### config.mk
export PLATFORM = ihp-sg13g2
export DESIGN_NAME = mandelbrot_pixel_writer_flat
export DESIGN_NICKNAME = d
export VERILOG_FILES = /design/src/rtl/mandelbrot_pkg.sv /design/src/rtl/mandelbrot_pixel_writer_if.sv /design/src/rtl/mandelbrot_pixel_fifo.sv /design/src/rtl/mandelbrot_pixel_writer.sv /design/src/flat_wrapper.sv
export SDC_FILE = /design/constraint.sdc
export NUM_CORES = 1
export LEC_CHECK = 0
export BUFFER_PORTS_ARGS = -buffer_cell sg13g2_buf_2
export CORE_MARGIN = 35
export CORE_UTILIZATION = 55
export CTS_BUF_LIST = sg13g2_buf_4
export CTS_CLUSTER_DIAMETER = 80
export DETAILED_ROUTE_END_ITERATION = 10
export PLACE_DENSITY = 0.77
export SYNTH_ARGS = -nofsm -noshare
export SYNTH_HDL_FRONTEND = slang
export SYNTH_SLANG_ARGS = --single-unit
export TNS_END_PERCENT = 100
### constraint.sdc
create_clock -name clk -period 2.6 [get_ports clk]
set_input_delay 0.13 -clock clk [delete_from_list [all_inputs] [get_ports clk]]
set_output_delay 0.13 -clock clk [all_outputs]
set_load 0.1 [all_outputs]
### src/rtl/mandelbrot_pkg.sv
// Shared types and helpers for the mandelbrot pixel writer: widths, the FIFO payload
// and the iteration-to-colour mapping.
package mandelbrot_pkg;

    localparam int unsigned ITERW  = 16;
    localparam int unsigned RCNTW  = 10;
    localparam int unsigned ICNTW  = 10;
    localparam int unsigned H_RES  = 640;
    localparam int unsigned AW     = 19;
    localparam int unsigned COLORW = 12;

    typedef struct packed {
        logic              last;
        logic [AW-1:0]     addr;
        logic [COLORW-1:0] color;
    } pixel_t;

    // Low iteration nibble lands in the most significant colour field; non-diverged is black.
    function automatic logic [COLORW-1:0] iter2color(input logic [ITERW-1:0] iteration,
                                                     input logic             diverged);
        return diverged ? {iteration[3:0], iteration[7:4], iteration[11:8]} : '0;
    endfunction

endpackage

### src/rtl/mandelbrot_pixel_writer_if.sv
// Engine-result and framebuffer-write bundles used by the pixel writer.
interface mandelbrot_result_if;
    import mandelbrot_pkg::*;

    logic [RCNTW-1:0] real_cnt;
    logic [ICNTW-1:0] imag_cnt;
    logic [ITERW-1:0] iteration;
    logic             diverged;
    logic             valid;
    logic             stall;

    modport master (output real_cnt, imag_cnt, iteration, diverged, valid, input stall);
    modport slave  (input real_cnt, imag_cnt, iteration, diverged, valid, output stall);
endinterface

interface mandelbrot_fb_if;
    import mandelbrot_pkg::*;

    logic              fb_req;
    logic [AW-1:0]     fb_addr;
    logic [COLORW-1:0] fb_data;
    logic              fb_ready;

    modport master (output fb_req, fb_addr, fb_data, input fb_ready);
    modport slave  (input fb_req, fb_addr, fb_data, output fb_ready);
endinterface

### src/rtl/mandelbrot_pixel_fifo.sv
// First-word-fall-through FIFO of pixel_t; push and pop may coincide even when full.
module mandelbrot_pixel_fifo
    import mandelbrot_pkg::*;
#(
    parameter  int unsigned DEPTH = 4,
    localparam int unsigned PTRW  = $clog2(DEPTH),
    localparam int unsigned CNTW  = PTRW + 1
) (
    input  logic            clk,
    input  logic            rst,
    input  logic            i_push,
    input  pixel_t          i_data,
    input  logic            i_pop,
    output pixel_t          o_head,
    output logic            o_empty,
    output logic [CNTW-1:0] o_count
);

    pixel_t          r_mem [DEPTH];
    logic [PTRW-1:0] r_wptr;
    logic [PTRW-1:0] r_rptr;
    logic [CNTW-1:0] r_count;

    // Pointers wrap naturally because DEPTH is a power of two.
    always_ff @(posedge clk) begin
        if (rst) begin
            r_wptr  <= '0;
            r_rptr  <= '0;
            r_count <= '0;
        end else begin
            if (i_push) r_wptr <= r_wptr + PTRW'(1);
            if (i_pop)  r_rptr <= r_rptr + PTRW'(1);
            r_count <= r_count + CNTW'(i_push) - CNTW'(i_pop);
        end
    end

    always_ff @(posedge clk) begin
        if (i_push) r_mem[r_wptr] <= i_data;
    end

    assign o_head  = r_mem[r_rptr];
    assign o_empty = (r_count == '0);
    assign o_count = r_count;

    a_no_overflow: assert property (@(posedge clk) disable iff (rst)
        !(i_push && !i_pop && (r_count == CNTW'(DEPTH))));

endmodule

### src/rtl/mandelbrot_pixel_writer.sv
// Converts engine results to framebuffer writes: address/colour stage, FIFO buffering,
// engine back-pressure and frame busy/done tracking.
module mandelbrot_pixel_writer
    import mandelbrot_pkg::*;
#(
    parameter int unsigned DEPTH = 4
) (
    input  logic                   clk,
    input  logic                   rst,
    input  logic                   start,
    input  logic [RCNTW-1:0]       org_x,
    input  logic [ICNTW-1:0]       org_y,
    input  logic [RCNTW-1:0]       real_size,
    input  logic [ICNTW-1:0]       imag_size,
    mandelbrot_result_if.slave     res,
    mandelbrot_fb_if.master        fb,
    output logic                   busy,
    output logic                   done
);

    localparam int unsigned CNTW = $clog2(DEPTH) + 1;
    localparam int unsigned OCCW = CNTW + 1;

    logic            r_s1_valid;
    pixel_t          r_s1_pix;
    logic            r_stall;
    logic            r_busy;
    logic            r_done;

    pixel_t          w_s1_next;
    pixel_t          w_head;
    logic            w_empty;
    logic            w_pop;
    logic [CNTW-1:0] w_count;
    logic [CNTW-1:0] w_next_count;
    logic [OCCW-1:0] w_occ;
    logic [OCCW-1:0] w_next_occ;
    logic [31:0]     w_row;
    logic [31:0]     w_col;

    // Stage-1 payload: linear address, colour and end-of-frame marker.
    always_comb begin
        w_row           = 32'(org_y) + 32'(res.imag_cnt);
        w_col           = 32'(org_x) + 32'(res.real_cnt);
        w_s1_next.addr  = AW'(w_row * 32'(H_RES) + w_col);
        w_s1_next.color = iter2color(res.iteration, res.diverged);
        w_s1_next.last  = (res.real_cnt == real_size) && (res.imag_cnt == imag_size);
    end

    always_ff @(posedge clk) begin
        if (res.valid) r_s1_pix <= w_s1_next;
    end

    assign w_pop        = !w_empty && fb.fb_ready;
    assign w_next_count = w_count + CNTW'(r_s1_valid) - CNTW'(w_pop);
    assign w_occ        = OCCW'(w_count) + OCCW'(r_s1_valid);
    assign w_next_occ   = OCCW'(w_next_count) + OCCW'(res.valid);

    // Stall one slot early so a result already in flight in the engine still fits.
    always_ff @(posedge clk) begin
        if (rst) begin
            r_s1_valid <= 1'b0;
            r_stall    <= 1'b0;
            r_busy     <= 1'b0;
            r_done     <= 1'b0;
        end else begin
            r_s1_valid <= res.valid;
            r_stall    <= (w_next_occ >= OCCW'(DEPTH - 1));
            r_done     <= w_pop && w_head.last;
            if (start)
                r_busy <= 1'b1;
            else if (w_pop && w_head.last)
                r_busy <= 1'b0;
        end
    end

    mandelbrot_pixel_fifo #(.DEPTH(DEPTH)) u_fifo (
        .clk     (clk),
        .rst     (rst),
        .i_push  (r_s1_valid),
        .i_data  (r_s1_pix),
        .i_pop   (w_pop),
        .o_head  (w_head),
        .o_empty (w_empty),
        .o_count (w_count)
    );

    assign fb.fb_req  = !w_empty;
    assign fb.fb_addr = w_head.addr;
    assign fb.fb_data = w_head.color;
    assign res.stall  = r_stall;
    assign busy       = r_busy;
    assign done       = r_done;

    a_no_drop: assert property (@(posedge clk) disable iff (rst)
        !(res.valid && (w_occ >= OCCW'(DEPTH))));

endmodule

### src/flat_wrapper.sv
// flat-port wrapper written by rule: the top's interface ports become plain ports
module mandelbrot_pixel_writer_flat import mandelbrot_pkg::*;
#(
    parameter int unsigned DEPTH = 4
)
  (clk, rst, start, org_x, org_y, real_size, imag_size, busy, done, res_real_cnt, res_imag_cnt, res_iteration, res_diverged, res_valid, res_stall, fb_fb_req, fb_fb_addr, fb_fb_data, fb_fb_ready);
  mandelbrot_result_if res_i ();
  mandelbrot_fb_if fb_i ();
  input  logic clk;
  input  logic rst;
  input  logic start;
  input  logic [RCNTW-1:0] org_x;
  input  logic [ICNTW-1:0] org_y;
  input  logic [RCNTW-1:0] real_size;
  input  logic [ICNTW-1:0] imag_size;
  output logic busy;
  output logic done;
  input wire logic [$bits(res_i.real_cnt)-1:0] res_real_cnt;
  input wire logic [$bits(res_i.imag_cnt)-1:0] res_imag_cnt;
  input wire logic [$bits(res_i.iteration)-1:0] res_iteration;
  input wire logic [$bits(res_i.diverged)-1:0] res_diverged;
  input wire logic [$bits(res_i.valid)-1:0] res_valid;
  output wire logic [$bits(res_i.stall)-1:0] res_stall;
  output wire logic [$bits(fb_i.fb_req)-1:0] fb_fb_req;
  output wire logic [$bits(fb_i.fb_addr)-1:0] fb_fb_addr;
  output wire logic [$bits(fb_i.fb_data)-1:0] fb_fb_data;
  input wire logic [$bits(fb_i.fb_ready)-1:0] fb_fb_ready;
  assign res_i.real_cnt = res_real_cnt;
  assign res_i.imag_cnt = res_imag_cnt;
  assign res_i.iteration = res_iteration;
  assign res_i.diverged = res_diverged;
  assign res_i.valid = res_valid;
  assign res_stall = res_i.stall;
  assign fb_fb_req = fb_i.fb_req;
  assign fb_fb_addr = fb_i.fb_addr;
  assign fb_fb_data = fb_i.fb_data;
  assign fb_i.fb_ready = fb_fb_ready;
  mandelbrot_pixel_writer #(.DEPTH(DEPTH)) u_core (.clk(clk), .rst(rst), .start(start), .org_x(org_x), .org_y(org_y), .real_size(real_size), .imag_size(imag_size), .res(res_i), .fb(fb_i), .busy(busy), .done(done));
endmodule
### ihp-sg13g2_excerpts/config.mk
# From ihp-sg13g2/config.mk (excerpt)
# A value set with ?= is a default, which the design's own settings replace.
export DONT_USE_CELLS += \
sg13g2_lgcp_1 \
sg13g2_sighold \
sg13g2_slgcp_1 \
sg13g2_dfrbp_2
export MIN_ROUTING_LAYER    ?= Metal2
export MAX_ROUTING_LAYER    ?= Metal5
### ihp-sg13g2_excerpts/tech.lef
# From ihp-sg13g2/lef/sg13g2_tech.lef (excerpt)
LAYER Metal1
  TYPE ROUTING ;
  DIRECTION HORIZONTAL ;
  PITCH 0.42 ;
  WIDTH 0.16 ;
END Metal1
LAYER Metal2
  TYPE ROUTING ;
  DIRECTION VERTICAL ;
  PITCH 0.48 ;
  WIDTH 0.20 ;
END Metal2
LAYER Metal3
  TYPE ROUTING ;
  DIRECTION HORIZONTAL ;
  PITCH 0.42 ;
  WIDTH 0.20 ;
END Metal3
LAYER Metal4
  TYPE ROUTING ;
  DIRECTION VERTICAL ;
  PITCH 0.48 ;
  WIDTH 0.20 ;
END Metal4
LAYER Metal5
  TYPE ROUTING ;
  DIRECTION HORIZONTAL ;
  PITCH 0.42 ;
  WIDTH 0.20 ;
END Metal5
# From ihp-sg13g2/lef/sg13g2_stdcell.lef (excerpt)
SITE CoreSite
  CLASS CORE ;
  SIZE 0.48 BY 3.78 ;
END CoreSite
### ihp-sg13g2_excerpts/setRC.tcl
# From ihp-sg13g2/setRC.tcl (excerpt)
# kohm/um and pF/um, for estimates until the routed wires are extracted.
set_layer_rc -layer Metal2 -resistance 2.53519E-03 -capacitance 1.69121E-04
set_layer_rc -layer Metal3 -resistance 1.54329E-03 -capacitance 1.82832E-04
set_layer_rc -layer Metal4 -resistance 6.31424E-04 -capacitance 1.66454E-04
set_layer_rc -layer Metal5 -resistance 6.84051E-04 -capacitance 8.57431E-05
set_wire_rc -signal -resistance 2.07259E-03 -capacitance 1.73072E-04
set_wire_rc -clock -resistance 2.48603E-03 -capacitance 1.44812E-04
### ihp-sg13g2_excerpts/cells.lib
/* Parts of the Liberty data used for synthesis and timing (excerpt, values as in the source).
   Cells: for some kinds of gate, the type with the most instances after synthesis of the first run.
   Some cells of the worst setup path after synthesis of the first run are included. Some of that
   path's arcs have their delay table, with only the index points near the path's slews and loads.
   Where several tables fit an arc's edges, the slowest sets its delay; tables that set no delay on
   this path are left out. Further tables are examples, with their first few index points only.
   Everything else is left out. */
/* ihp-sg13g2/lib/sg13g2_stdcell_typ_1p20V_25C.lib */
library (sg13g2_stdcell_typ_1p20V_25C) {
  delay_model : table_lookup;
  capacitive_load_unit (1,pf);
  leakage_power_unit : "1pW";
  time_unit : "1ns";
  voltage_unit : "1V";
  nom_temperature : 25;
  nom_voltage : 1.2;
  operating_conditions (sg13g2_stdcell_typ_1p20V_25C) {
    process : 1;
    temperature : 25;
    voltage : 1.2;
  }
  lu_table_template (TIMING_DELAY_7x7ds1) {
    variable_1 : input_net_transition;
    variable_2 : total_output_net_capacitance;
  }
  power_lut_template (passive_POWER_7x1ds1) {
    variable_1 : input_transition_time;
  }
  cell (sg13g2_a221oi_1) {
    area : 14.5152;
    pin (Y) {
      direction : "output";
      function : "!((A1*A2)+(B1*B2)+C1)";
      timing () {
        related_pin : "B2";
        timing_sense : negative_unate;
        timing_type : combinational;
        when : "(A1 * !A2 * B1 * !C1)";
        cell_rise (TIMING_DELAY_7x7ds1) {
          index_1 ("0.0186, 0.0966");
          index_2 ("0.001, 0.0234, 0.039");
          values ( \
            "0.107336, 0.3069, 0.444153", \
            "0.136267, 0.33759, 0.475176" \
          );
        }
      }
    }
    pin (A1) {
      direction : "input";
      capacitance : 0.00296655;
    }
    pin (A2) {
      direction : "input";
      capacitance : 0.00300247;
    }
    pin (B1) {
      direction : "input";
      capacitance : 0.00292453;
    }
    pin (B2) {
      direction : "input";
      capacitance : 0.00302059;
    }
    pin (C1) {
      direction : "input";
      capacitance : 0.0028559;
    }
  }
  cell (sg13g2_buf_8) {
    area : 23.5872;
    pin (X) {
      direction : "output";
      function : "A";
      timing () {
        related_pin : "A";
        timing_sense : positive_unate;
        timing_type : combinational;
        cell_fall (TIMING_DELAY_7x7ds1) {
          index_1 ("0.0186, 0.0966, 0.174");
          index_2 ("0.001, 0.1872, 0.312");
          values ( \
            "0.0630408, 0.128584, 0.164302", \
            "0.100198, 0.166951, 0.202729", \
            "0.124937, 0.193854, 0.229647" \
          );
        }
      }
    }
    pin (A) {
      direction : "input";
      capacitance : 0.00856578;
    }
  }
  cell (sg13g2_dfrbpq_1) {
    area : 48.9888;
    cell_leakage_power : 510.516;
    pin (Q) {
      direction : "output";
      function : "IQ";
    }
    pin (CLK) {
      direction : "input";
      capacitance : 0.00276968;
      internal_power () {
        rise_power (passive_POWER_7x1ds1) {
          index_1 ("0.0186, 0.0966");
          values ( \
            "0.0110468, 0.0106605" \
          );
        }
      }
    }
    pin (D) {
      direction : "input";
      capacitance : 0.00141962;
    }
    pin (RESET_B) {
      direction : "input";
      capacitance : 0.00508666;
    }
    ff (IQ,IQN) {
      clear : "RESET_B'";
      clocked_on : "CLK";
      next_state : "D";
    }
  }
  cell (sg13g2_mux2_1) {
    area : 18.144;
    cell_leakage_power : 246.339;
    pin (X) {
      direction : "output";
      function : "(!S*A0)+(S*A1)";
      timing () {
        related_pin : "A1";
        timing_sense : positive_unate;
        timing_type : combinational;
        cell_fall (TIMING_DELAY_7x7ds1) {
          index_1 ("0.0186, 0.0966, 0.174");
          index_2 ("0.001, 0.0234");
          values ( \
            "0.0969935, 0.171768", \
            "0.128675, 0.204437", \
            "0.152699, 0.230586" \
          );
        }
      }
    }
    pin (A0) {
      direction : "input";
      capacitance : 0.00278055;
    }
    pin (A1) {
      direction : "input";
      capacitance : 0.00288461;
    }
    pin (S) {
      direction : "input";
      capacitance : 0.00505031;
    }
  }
  cell (sg13g2_nand2_1) {
    area : 7.2576;
    cell_leakage_power : 81.2456;
    pin (Y) {
      direction : "output";
      function : "!(A*B)";
    }
    pin (A) {
      direction : "input";
      capacitance : 0.00288593;
    }
    pin (B) {
      direction : "input";
      capacitance : 0.00297812;
    }
  }
  cell (sg13g2_nand3_1) {
    area : 9.072;
    pin (Y) {
      direction : "output";
      function : "!(A*B*C)";
      timing () {
        related_pin : "B";
        timing_sense : negative_unate;
        timing_type : combinational;
        cell_fall (TIMING_DELAY_7x7ds1) {
          index_1 ("0.0186, 0.0966");
          index_2 ("0.001, 0.0234");
          values ( \
            "0.0533148, 0.188643", \
            "0.0793009, 0.223065" \
          );
        }
      }
    }
    pin (A) {
      direction : "input";
      capacitance : 0.00287977;
    }
    pin (B) {
      direction : "input";
      capacitance : 0.00300949;
    }
    pin (C) {
      direction : "input";
      capacitance : 0.00297917;
    }
  }
  cell (sg13g2_nor2_1) {
    area : 7.2576;
    cell_leakage_power : 82.9235;
    pin (Y) {
      direction : "output";
      function : "!(A+B)";
    }
    pin (A) {
      direction : "input";
      capacitance : 0.00304068;
    }
    pin (B) {
      direction : "input";
      capacitance : 0.00291906;
    }
  }
  cell (sg13g2_nor3_1) {
    area : 9.072;
    pin (Y) {
      direction : "output";
      function : "!(A+B+C)";
      timing () {
        related_pin : "A";
        timing_sense : negative_unate;
        timing_type : combinational;
        cell_fall (TIMING_DELAY_7x7ds1) {
          index_1 ("0.0186, 0.0966, 0.174");
          index_2 ("0.001, 0.0234, 0.039");
          values ( \
            "0.0278029, 0.0786997, 0.112268", \
            "0.0590057, 0.125673, 0.161481", \
            "0.0774816, 0.161785, 0.203353" \
          );
        }
      }
    }
    pin (A) {
      direction : "input";
      capacitance : 0.00301098;
    }
    pin (B) {
      direction : "input";
      capacitance : 0.00302226;
    }
    pin (C) {
      direction : "input";
      capacitance : 0.00289876;
    }
  }
  cell (sg13g2_o21ai_1) {
    area : 9.072;
    cell_leakage_power : 126.64;
    pin (Y) {
      direction : "output";
      function : "!((A1+A2)*B1)";
    }
    pin (A1) {
      direction : "input";
      capacitance : 0.00337155;
    }
    pin (A2) {
      direction : "input";
      capacitance : 0.0033406;
    }
    pin (B1) {
      direction : "input";
      capacitance : 0.00320963;
    }
  }
  cell (sg13g2_or3_1) {
    area : 12.7008;
    pin (X) {
      direction : "output";
      function : "(A+B+C)";
      timing () {
        related_pin : "A";
        timing_sense : positive_unate;
        timing_type : combinational;
        cell_rise (TIMING_DELAY_7x7ds1) {
          index_1 ("0.0186, 0.0966, 0.174, 0.3294");
          index_2 ("0.001, 0.0234");
          values ( \
            "0.0645564, 0.132197", \
            "0.105442, 0.173477", \
            "0.133239, 0.202366", \
            "0.174046, 0.245745" \
          );
        }
      }
    }
    pin (A) {
      direction : "input";
      capacitance : 0.00259423;
    }
    pin (B) {
      direction : "input";
      capacitance : 0.00252763;
    }
    pin (C) {
      direction : "input";
      capacitance : 0.00240308;
    }
  }
}
# Cells and area after synthesis of the first run, for the excerpt's cell types
synth_cells_by_type:
  columns: ["cell", "count", "total_area_um2"]
  rows:
  - ["dfrbpq_1", 173, 8475.1]
  - ["mux2_1", 112, 2032.1]
  - ["o21ai_1", 75, 680.4]
  - ["nand2_1", 75, 544.3]
  - ["nor2_1", 62, 450.0]
  - ["nand3_1", 50, 453.6]
  - ["nor3_1", 33, 299.4]
  - ["a221oi_1", 15, 217.7]
  - ["buf_8", 8, 188.7]
  - ["or3_1", 7, 88.9]
  - ["types not in the excerpt (27)", 375, 4882.3]
  - ["total", 985, 18312.5]

# Cell delays on the worst setup path before layout of the first run
# No wires, ideal clock.
synth_launch:
  path_type: "input to register"
  port_arrival_ns: 0.1300
synth_path_arcs:
  columns: ["cell", "pins", "edge_in_out", "in_slew_ns", "output_load_pF", "cell_delay_ns"]
  rows:
  - ["buf_8", "A to X", "fall to fall", 0.0000, 0.0226, 0.0618]
  - ["a22oi_1", "B1 to Y", "fall to rise", 0.0234, 0.0116, 0.1219]
  - ["or3_1", "A to X", "rise to rise", 0.1362, 0.0039, 0.1284]
  - ["buf_4", "A to X", "rise to rise", 0.0316, 0.0144, 0.0888]
  - ["nand3_1", "A to Y", "rise to fall", 0.0324, 0.0036, 0.0642]
  - ["buf_4", "A to X", "fall to fall", 0.0582, 0.0147, 0.0910]
  - ["a221oi_1", "B2 to Y", "fall to rise", 0.0276, 0.0039, 0.1362]
  - ["buf_4", "A to X", "rise to rise", 0.1185, 0.0206, 0.1374]
  - ["nor3_1", "A to Y", "rise to fall", 0.0418, 0.0058, 0.0490]
  - ["nor3_2", "A to Y", "fall to rise", 0.0373, 0.0264, 0.1894]
  - ["xnor2_1", "B to Y", "rise to rise", 0.2003, 0.0150, 0.1992]
  - ["mux2_1", "S to X", "rise to fall", 0.1744, 0.0027, 0.1985]
  - ["nor4_1", "D to Y", "fall to rise", 0.0351, 0.0052, 0.1272]
  - ["xor2_1", "B to X", "rise to rise", 0.1526, 0.0058, 0.1497]
  - ["nand3_1", "B to Y", "rise to fall", 0.0808, 0.0080, 0.1182]
  - ["xor2_1", "B to X", "fall to fall", 0.1031, 0.0028, 0.1191]
  - ["mux2_1", "A1 to X", "fall to fall", 0.0529, 0.0014, 0.1124]
synth_capture:
  arrival_time_ns: 2.2223
  required_time_ns: 2.4781
  setup_slack_ns: 0.2558

==> results.json, run 1 <==
{
  "grt_pass1_wl_um": 53500,
  "synthXorXnorAreaFrac_pct": 7.13,
  "critPathMaxFanout": 6,
  "num_rows": 47,
  "start_util_pct": 56.5,
  "finalCritPeriodShare_pct": 92.6,
  "setup_viol": 0,
  "yosysSeqAreaShare_pct": 46.3,
  "io_pins": 117,
  "num_vias": 7784,
  "synth_seq_cells": 173,
  "use_metal4_pct": 0.0727,
  "status": "finished with violations",
  "place_hpwl_um": 26700,
  "clk_latency_ns": 0.39,
  "ant_nets": 0,
  "antenna_cells": 0,
  "drt-initial-drc-count": 362,
  "critPathCaptureType": "flop",
  "use_metal3_pct": 11.0,
  "grt_pass1_vias": 8148,
  "yosysTopAreaCellShare_pct": 46.3,
  "drv_fanout": 1,
  "p_clk_share_pct": 15.1,
  "synthSimpleGateAreaFrac_pct": 15.6,
  "design.core.area_sq_um": 32400,
  "final_cell_mix": "173 x dfrbpq_1, 173 x tiehi, 115 x buf_2",
  "die_h_um": 252,
  "leakagePower_nw": 803,
  "path_class": "in -> reg",
  "muxShareOfSynthArea_pct": 17.8,
  "grt.metal2_usage_pct": 17.3,
  "max-clock-path-buffers": 3,
  "synth_area_leaders": "dfrbpq_1 46%, mux2_1 11%, mux4_1 6.7%, xnor2_1 4.6%, o21ai_1 3.7%",
  "dr.pass1.iters": 5,
  "grt_max_degree": 17,
  "p_seq_share_pct": 54.3,
  "postPlaceCellArea_sq_um": 20400,
  "fin_skew_ns": 0.0109,
  "post-route-min-period_ns": 2.41,
  "drive_above_1_share_pct": 12.9,
  "crit_arrival_ns": 2.69,
  "synth_area_leader_cell": "dfrbpq_1",
  "maxSlewHeadroom_pct": 72.3,
  "grt_antenna_before_repair": 0,
  "synth_compound_area_share_pct": 8.03,
  "reg2reg_setup_slack_ns": 0.95,
  "syn_area_per_cell_sq_um": 18.6,
  "tapCellCount": 0,
  "hold_viol": 0,
  "power_density_nw_per_um2": 413,
  "p_int_w": 0.00632,
  "setup_tns_ns": 0,
  "drc": 0,
  "finalInstanceArea_sq_um": 21500,
  "p_sw_w": 0.00257,
  "timing.fmax_mhz": 415,
  "critPathLaunchType": "input port",
  "wl_per_cell_um": 24.8,
  "syn-instance-count": 985,
  "die-area_sq_um": 63700,
  "cts_root_buf": "buf_4",
  "synth_ff_type": "dfrbpq_1",
  "p_comb_share_pct": 30.6,
  "gp_congestion": 0.546,
  "grt_setup_unrepaired": "false",
  "syn_area_sq_um": 18300,
  "grtUsageTotal_pct": 6.92,
  "synthToLayoutAreaGrowth_pct": 17.5,
  "peakVddDrop_v": 0.00502,
  "synth_comb_area_leader": "multiplexers",
  "busiest_layer": "Metal2",
  "failed_checks": "max-fanout violations",
  "slew_viol_final": 0,
  "yosysWarnings": 1,
  "clkTransAtPathRegs_ns": 0.04,
  "die_w_um": 252,
  "holdCritPathClass": "in -> reg",
  "vias_per_cell": 5.76,
  "cts_sinks": 173,
  "synth.distinct_cells": 37,
  "crit_required_ns": 2.88,
  "cap_violations": 0,
  "tritoncts": "done",
  "port_buffers": 112,
  "htree_levels": 5,
  "cts_made_buffers": 49,
  "worstMarginPinSlew_ns": 0.695,
  "nNetsFinal": 1423,
  "drt_wl_total_um": 33500,
  "swShare_pct": 28.9,
  "grt-ovfl-total": 0
}
==> layer usage <==
metal	wire length, um	up-vias
Metal1	-	4191
Metal2	18100	3470
Metal3	14600	123
Metal4	754	0
Metal5	0	-
==> kinds of logic after synthesis <==
logic type,after synthesis
AO/OA/AOI/OAI,146
flip-flops,173
XOR/XNOR,90
other,1
AND/OR/NAND/NOR,319
buffers and inverters,112
multiplexers,144
==> flip-flops by register name (all words and copies together), names as in the netlist, named ones only <==
register / flops
u_core.u_fifo.r_mem: 128
u_core.r_s1_pix: 32
u_core.u_fifo.o_count: 3
u_core.u_fifo.r_rptr: 2
u_core.u_fifo.r_wptr: 2
u_core.busy: 1
u_core.done: 1
u_core.r_s1_valid: 1
u_core.res.stall: 1
==> layout make-up <==
type / count / area, sq um
tie: 173 / 1260
clock inverter: 13 / 70.8
sequential: 173 / 8480
inverter: 31 / 169
multi-input combinational: 699 / 8880
clock buffer: 49 / 711
timing repair buffer: 214 / 1960
fill: 1541 / 10900
==> worst max-delay path: stages <==
cell	delay, ns
dlygate4sd3_1	0.37
buf_2	0.10
a21oi_2	0.09
a221oi_1	0.12
o21ai_1	0.24
a221oi_1	0.14
or4_2	0.33
o21ai_1	0.14
nand4_1	0.20
nand4_1	0.10
nand4_1	0.19
nor3_2	0.17
nand3_1	0.13
xor2_1	0.12
mux2_1	0.12
==> final timing paths <==
path	start	to	depth (start not counted)
min reg2reg	u_core.u_fifo.r_mem[2][1]	u_core.u_fifo.r_mem[2][1]	2
max	org_x[0]	u_core.r_s1_pix[30]	15
max reg2reg	u_core.r_s1_valid	u_core.u_fifo.r_mem[0][22]	5
min	real_size[7]	u_core.r_s1_pix[31]	5
==> what timing repair did <==
item,4_1_cts,5_1_grt
resized for setup,0,0
setup buffers,0,4
hold buffers,22,0
endpoints found under the setup margin,0,3
endpoints found under the hold margin,21,0
==> stage by stage <==
step	hold slack [ns]	power, W	util [%]	cells	setup slack, ns
after detailed placement	0.278	0.00760	62.8	1264	0.0340
after global routing	0.0610	0.00930	66.4	1352	0.0294
final	0.0683	0.00890	66.4	1352	0.193
after global placement	0.271	0.00755	62.8	1264	0.0989
after floorplan	0.199	0.00705	-	1157	0.256
after CTS	0.0615	0.00895	66.3	1348	0.106
==> power by group through the flow <==
stage	logic, W	clock network (W)	registers, W
after detailed placement	0.00272	0	0.00488
after global routing	0.00292	0.00148	0.00490
after floorplan	0.00228	0	0.00476
after global placement	0.00269	0	0.00486
final	0.00272	0.00134	0.00483
after CTS	0.00275	0.00136	0.00484
==> cell usage after synthesis (3+ instances only) <==
library cell,count
a21o_1,12
a21oi_1,36
a221oi_1,15
a22oi_1,6
and2_1,13
and3_1,5
buf_1,61
buf_2,5
buf_4,7
buf_8,8
dfrbpq_1,173
inv_1,31
mux2_1,112
mux4_1,32
nand2_1,75
nand2b_1,15
nand3_1,50
nand3b_1,9
nand4_1,15
nor2_1,62
nor3_1,33
nor4_1,10
nor4_2,3
o21ai_1,75
or2_1,11
or3_1,7
xnor2_1,58
xor2_1,32
Power figures use the tool's default switching activity.
==> run 2, diff against run 1 <==
- ABC_AREA: not set -> 1
- PLACE_DENSITY: 0.77 -> 0.78
==> run 2 against run 1 <==
The run still ends with max-fanout violations unresolved. Die area shrank 7.5%. Global-route usage up 0.30 points. Highest routed layer unchanged. Power fell by 4.5%. Area after synthesis down 10%. First-iteration DRC count is 18% higher. Sequential power fell by 5.6%. Clock-buffer cell count unchanged. Worst setup slack improved by 0.13 ns. Worst hold slack got worse by 0.025 ns. Largest cell class is now registers.
==> results.json, run 2 <==
{
  "syn-instance-count": 1108,
  "cts_made_buffers": 49,
  "yosysSeqAreaShare_pct": 51.6,
  "power_density_nw_per_um2": 426,
  "yosysWarnings": 1,
  "slew_viol_final": 0,
  "grt_antenna_before_repair": 0,
  "io_pins": 117,
  "cp_slowest_cell": "dlygate4sd3_1",
  "setup_viol": 0,
  "grt_setup_unrepaired": "false",
  "synth_ff_type": "dfrbpq_1",
  "path_buf_inv": 4,
  "multi_input_area_sq_um": 7050,
  "dr.pass1.iters": 5,
  "ys_top_cells_by_count": "297 x nand2_1, 173 x dfrbpq_1, 154 x o21ai_1, 89 x a21oi_1, 81 x inv_1",
  "die-area_sq_um": 59000,
  "drt-initial-drc-count": 427,
  "num_rows": 44,
  "grt_max_degree": 17,
  "num_vias": 7958,
  "start_util_pct": 57.3,
  "clk_latency_ns": 0.40,
  "grt_pass1_wl_um": 50300,
  "design.core.area_sq_um": 28700,
  "drc": 0,
  "worstMarginPinSlew_ns": 0.277,
  "ant_nets": 0,
  "cp_top_family": "simple AND/OR/NAND/NOR gates",
  "critPathMaxStageDelay_ns": 0.34,
  "cap_violations": 0,
  "postPlaceCellArea_sq_um": 18800,
  "tapCellCount": 0,
  "clkTransAtPathRegs_ns": 0.04,
  "port_buffers": 112,
  "cts_sinks": 173,
  "critPathCaptureType": "flop",
  "crit_arrival_ns": 2.55,
  "maxSlewHeadroom_pct": 88.9,
  "failed_checks": "max-fanout violations",
  "vias_per_cell": 5.32,
  "synth_area_leader_cell": "dfrbpq_1",
  "htree_levels": 5,
  "synth.distinct_cells": 28,
  "synth.most_common_cell": "nand2_1",
  "fillers": 1428,
  "final_cell_mix": "297 x nand2_1, 173 x dfrbpq_1, 173 x tiehi",
  "final_util_pct": 69.7,
  "synthToLayoutAreaGrowth_pct": 21.5,
  "synth_area_leaders": "dfrbpq_1 52%, nand2_1 13%, o21ai_1 8.5%, a21oi_1 4.9%, nand3_1 3.0%",
  "synth_seq_cells": 173,
  "yosysTopAreaCellShare_pct": 51.6,
  "post-route-min-period_ns": 2.28,
  "holdCritPathClass": "in -> reg",
  "total_power_w": 0.00850,
  "nNetsFinal": 1567,
  "crit_required_ns": 2.87,
  "top_register": "u_core.u_fifo.r_mem",
  "regArea_sq_um": 8480,
  "status": "finished with violations",
  "syn_area_sq_um": 16400,
  "grt_pass1_vias": 8078,
  "final_common_cell": "nand2_1",
  "cts_root_buf": "buf_4",
  "drive_above_1_share_pct": 12.8,
  "path_class": "in -> reg",
  "critPathMaxFanout": 4,
  "drt_wl_total_um": 32100,
  "finalCritPeriodShare_pct": 87.6,
  "gp_congestion": 0.578,
  "syn_area_per_cell_sq_um": 14.8,
  "die_h_um": 243,
  "grt-ovfl-total": 0,
  "die_w_um": 243,
  "setup_tns_ns": 0,
  "antenna_cells": 0,
  "largest_reg_flops": 128,
  "timing.fmax_mhz": 439,
  "wl_per_cell_um": 21.4,
  "max-clock-path-buffers": 3,
  "drv_fanout": 1,
  "fin_skew_ns": 0.0178,
  "critPathLaunchType": "input port",
  "path_common_cell": "nand2_2",
  "leakagePower_nw": 640,
  "tritoncts": "done",
  "finalInstanceArea_sq_um": 20000,
  "place_hpwl_um": 25400,
  "grtUsageTotal_pct": 7.23,
  "hold_viol": 0,
  "peakVddDrop_v": 0.00927
}
run 2: cell count changes after synthesis, sizes merged, moves of 32 or more:
cell	previous run	this run
nand2	76	320
inv	31	82
o21ai	75	154
mux4	32	0
mux2	112	0
a21oi	38	90
run 2: timing repair:
action / in CTS / in global routing
setup endpoints to repair: 0 / 0
setup buffers: 0 / 0
hold buffers: 22 / 0
endpoints found under the hold margin: 17 / 0
gates resized for setup: 0 / 0
run 2: kinds of logic (layout without fill, tap and decap cells):
kind of cell           Yosys count  after routing  share of synthesized area, %
flip-flops                     173            173                          51.6
AND/OR/NAND/NOR                458            458                          22.1
other                            1            173                        0.0442
XOR/XNOR                        58             58                          5.12
buffers and inverters          141            357                          5.43
AO/OA/AOI/OAI                  277            277                          15.7
run 2: power by group:
part | switching [W] | total [W] | internal [W]
registers | 0.000196 | 0.00456 | 0.00436
logic | 0.00190 | 0.00259 | 0.000684
clock network | 0.000647 | 0.00135 | 0.000704
total | 0.00275 | 0.00850 | 0.00575
run 2: cell type report:
class / instances / area share [%]
Sequential cell: 173 / 42.5
Multi-Input combinational cell: 793 / 35.3
Timing Repair Buffer: 213 / 9.76
Tie cell: 173 / 6.29
Clock buffer: 49 / 3.56
Inverter: 82 / 2.24
Clock inverter: 13 / 0.354
run 2: stage by stage:
step | worst slack, ns | hold WS (ns) | cells
4_1_cts | 0.331 | 0.0281 | 1496
3_5_place_dp | 0.268 | 0.282 | 1412
2_1_floorplan | 0.617 | 0.225 | 1280
3_3_place_gp | 0.309 | 0.276 | 1412
6_report | 0.323 | 0.0433 | 1496
5_1_grt | 0.0492 | 0.0260 | 1496
run 2: worst min-delay path, cell delays in order:
cell and delay (ns):
buf_2 0.07, inv_1 0.04, nand2b_1 0.07, nand3_1 0.05, o21ai_1 0.04
run 2: worst paths after layout:
kind / slack [ns] / end / depth (start not counted) / from
max: 0.32 / u_core.r_s1_pix[30] / 27 / org_x[0]
min reg2reg: 0.29 / u_core.u_fifo.r_mem[2][21] / 2 / u_core.u_fifo.r_mem[2][21]
max reg2reg: 1.20 / u_core.busy / 8 / flop
min: 0.04 / u_core.r_s1_pix[12] / 5 / res_real_cnt[0]
run 2: metal layers:
metal,up-vias,global-route usage (%),wire [um],part of all wire [%]
Metal5,-,0,0,0
Metal4,0,0.0220,703,2.2
Metal3,138,11.8,14500,45
Metal2,3465,17.6,16900,53
Metal1,4355,-,-,-
==> run 3, diff against run 2 <==
- clock period: 2.6 -> 2.3 ns (I/O delays scaled with it)
==> run 3 against run 2 <==
The flow still finishes with violations (max-fanout violations). First-iteration DRC count is 7.3% lower. Largest power group unchanged. Wire length rose by 2.1%. Highest routed layer unchanged. Sequential power up 13%. Critical path depth decreased by 3. Worst hold slack got worse by 0.018 ns. Clock skew decreased by 0.0051 ns. Via count is 1.8% higher. Power grew 14%. Clock power up 13%. Die area unchanged. Utilization rose by 0.53 points. Final cell count up 0.94%. Critical endpoint is now u_core.r_s1_pix[29].
==> results.json, run 3 (synthesized netlist as in run 2, its figures left out) <==
{
  "grt-ovfl-total": 0,
  "fin_skew_ns": 0.0127,
  "slew_viol_final": 0,
  "whs_ns": 0.0248,
  "design.core.area_sq_um": 28700,
  "cap_violations": 0,
  "critPathLaunchType": "input port",
  "gp_congestion": 0.580,
  "crit_required_ns": 2.57,
  "path_buf_inv": 3,
  "finalNonFillerCells": 1510,
  "drc": 0,
  "tritoncts": "done",
  "grt_pass1_wl_um": 50600,
  "maxSlewHeadroom_pct": 89.9,
  "clkTransAtPathRegs_ns": 0.04,
  "io_pins": 117,
  "p_sw_w": 0.00312,
  "grt_pass1_vias": 8013,
  "hold_viol": 0,
  "p_seq_share_pct": 53.4,
  "antenna_cells": 0,
  "num_vias": 8104,
  "total_power_w": 0.00964,
  "num_rows": 44,
  "grt_antenna_before_repair": 0,
  "dp_cells": 1418,
  "max-clock-path-buffers": 3,
  "critPathMaxStageDelay_ns": 0.37,
  "wl_metal2_um": 17100,
  "p_int_w": 0.00652,
  "cts_made_buffers": 49,
  "synthToLayoutAreaGrowth_pct": 22.4,
  "clk_latency_ns": 0.40,
  "p_clk_share_pct": 15.9,
  "top_register": "u_core.u_fifo.r_mem",
  "port_buffers": 112,
  "path_class": "in -> reg",
  "metal3_length_um": 14700,
  "swShare_pct": 32.4,
  "timing.fmax_mhz": 475,
  "drive_above_1_share_pct": 13.2,
  "dr.pass1.iters": 5,
  "drt_wl_total_um": 32700,
  "p_comb_share_pct": 30.8,
  "dr_wl_metal4_um": 961,
  "die_w_um": 243,
  "leakagePower_nw": 638,
  "path_cells": "dlygate4sd3_1, nand2_2, o21ai_1, nand2_1, nand2_2, nand2_2, nand2_2, nand2_2, nand2_1, nand2b_2, nand2b_1, nand2_2, xnor2_1, nor2_2, a21oi_1, inv_2, a21oi_2, nand2_2, nand3_1, nor3_2, nand3_1, buf_1, xnor2_1, a21oi_1",
  "post-route-min-period_ns": 2.10,
  "holdCritPathClass": "in -> reg",
  "htree_levels": 5,
  "final_common_cell": "nand2_1",
  "cts_sinks": 173,
  "power_density_nw_per_um2": 479,
  "finalCritPeriodShare_pct": 91.5,
  "wl_per_cell_um": 21.7,
  "start_util_pct": 57.3,
  "critPathCaptureType": "flop",
  "drt-initial-drc-count": 396,
  "worstMarginPinSlew_ns": 0.254,
  "cp_slowest_cell": "dlygate4sd3_1",
  "failed_checks": "max-fanout violations",
  "vias_per_cell": 5.37,
  "final_cell_mix": "293 x nand2_1, 173 x dfrbpq_1, 173 x tiehi",
  "cp_top_family": "simple AND/OR/NAND/NOR gates",
  "critPathMaxFanout": 3,
  "largest_reg_flops": 128,
  "status": "finished with violations",
  "place_hpwl_um": 25800,
  "crit_arrival_ns": 2.38,
  "cts_root_buf": "buf_4",
  "drv_fanout": 1,
  "die-area_sq_um": 59000,
  "nNetsFinal": 1581,
  "die_h_um": 243,
  "grtUsageTotal_pct": 7.28,
  "grt_max_degree": 17,
  "ant_nets": 0,
  "path_common_cell": "nand2_2",
  "setup_tns_ns": 0,
  "setup_viol": 0,
  "peakVddDrop_v": 0.0155,
  "tapCellCount": 0
}
run 3: final timing paths:
check | from | end | slack, ns | depth (start not counted)
max | org_x[0] | u_core.r_s1_pix[29] | 0.20 | 24
min reg2reg | u_core.u_fifo.r_mem[2][26] | u_core.u_fifo.r_mem[2][26] | 0.29 | 2
min | res_real_cnt[0] | u_core.r_s1_pix[12] | 0.02 | 5
max reg2reg | u_core.r_s1_valid | u_core.u_fifo.r_mem[2][8] | 0.95 | 7
run 3: worst reg2reg max path, stage delays in order, from the launching register on:
cell and delay (ns):
dfrbpq_1 0.19, inv_1 0.07, nor2_1 0.09, nand2_1 0.22, buf_1 0.19, buf_1 0.17
buf_1 0.17, o21ai_1 0.11
run 3: power by group through the flow:
stage	registers, W	logic, W	clock network [W]
2_1_floorplan	0.00516	0.00222	0
3_3_place_gp	0.00518	0.00288	0
6_report	0.00515	0.00297	0.00153
3_5_place_dp	0.00520	0.00294	0
4_1_cts	0.00515	0.00298	0.00155
5_1_grt	0.00519	0.00324	0.00168
run 3: repair_timing:
item,in CTS,in global routing
hold endpoints to repair,17,0
setup endpoints to repair,0,2
hold buffers,24,0
setup buffers,0,7
resized for setup,0,9
run 3: per-layer routing:
| metal | GRT usage [%] | vias to the layer above | share of wire (%) |
|---|---|---|---|
| Metal1 | - | 4395 | - |
| Metal2 | 18.0 | 3554 | 52 |
| Metal3 | 11.8 | 155 | 45 |
| Metal4 | 0.0220 | 0 | 2.9 |
| Metal5 | 0 | - | 0 |
run 3: final cells by class:
cell class                 instances  area [sq um]
timing repair buffer             227          2070
sequential                       173          8480
clock inverter                    13          70.8
multi-input combinational        793          7090
clock buffer                      49           711
inverter                          82           450
tie                              173          1260
fill                            1383          8550
run 3: metrics by stage:
step | cell area, sq um | setup WS [ns] | util, %
floorplan | 17700 | 0.332 | -
global placement | 18900 | 0.101 | 65.8
detailed placement | 18900 | 0.0142 | 65.8
CTS | 20000 | 0.131 | 69.9
global route | 20100 | -0.0260 | 70.2
finish | 20100 | 0.195 | 70.2
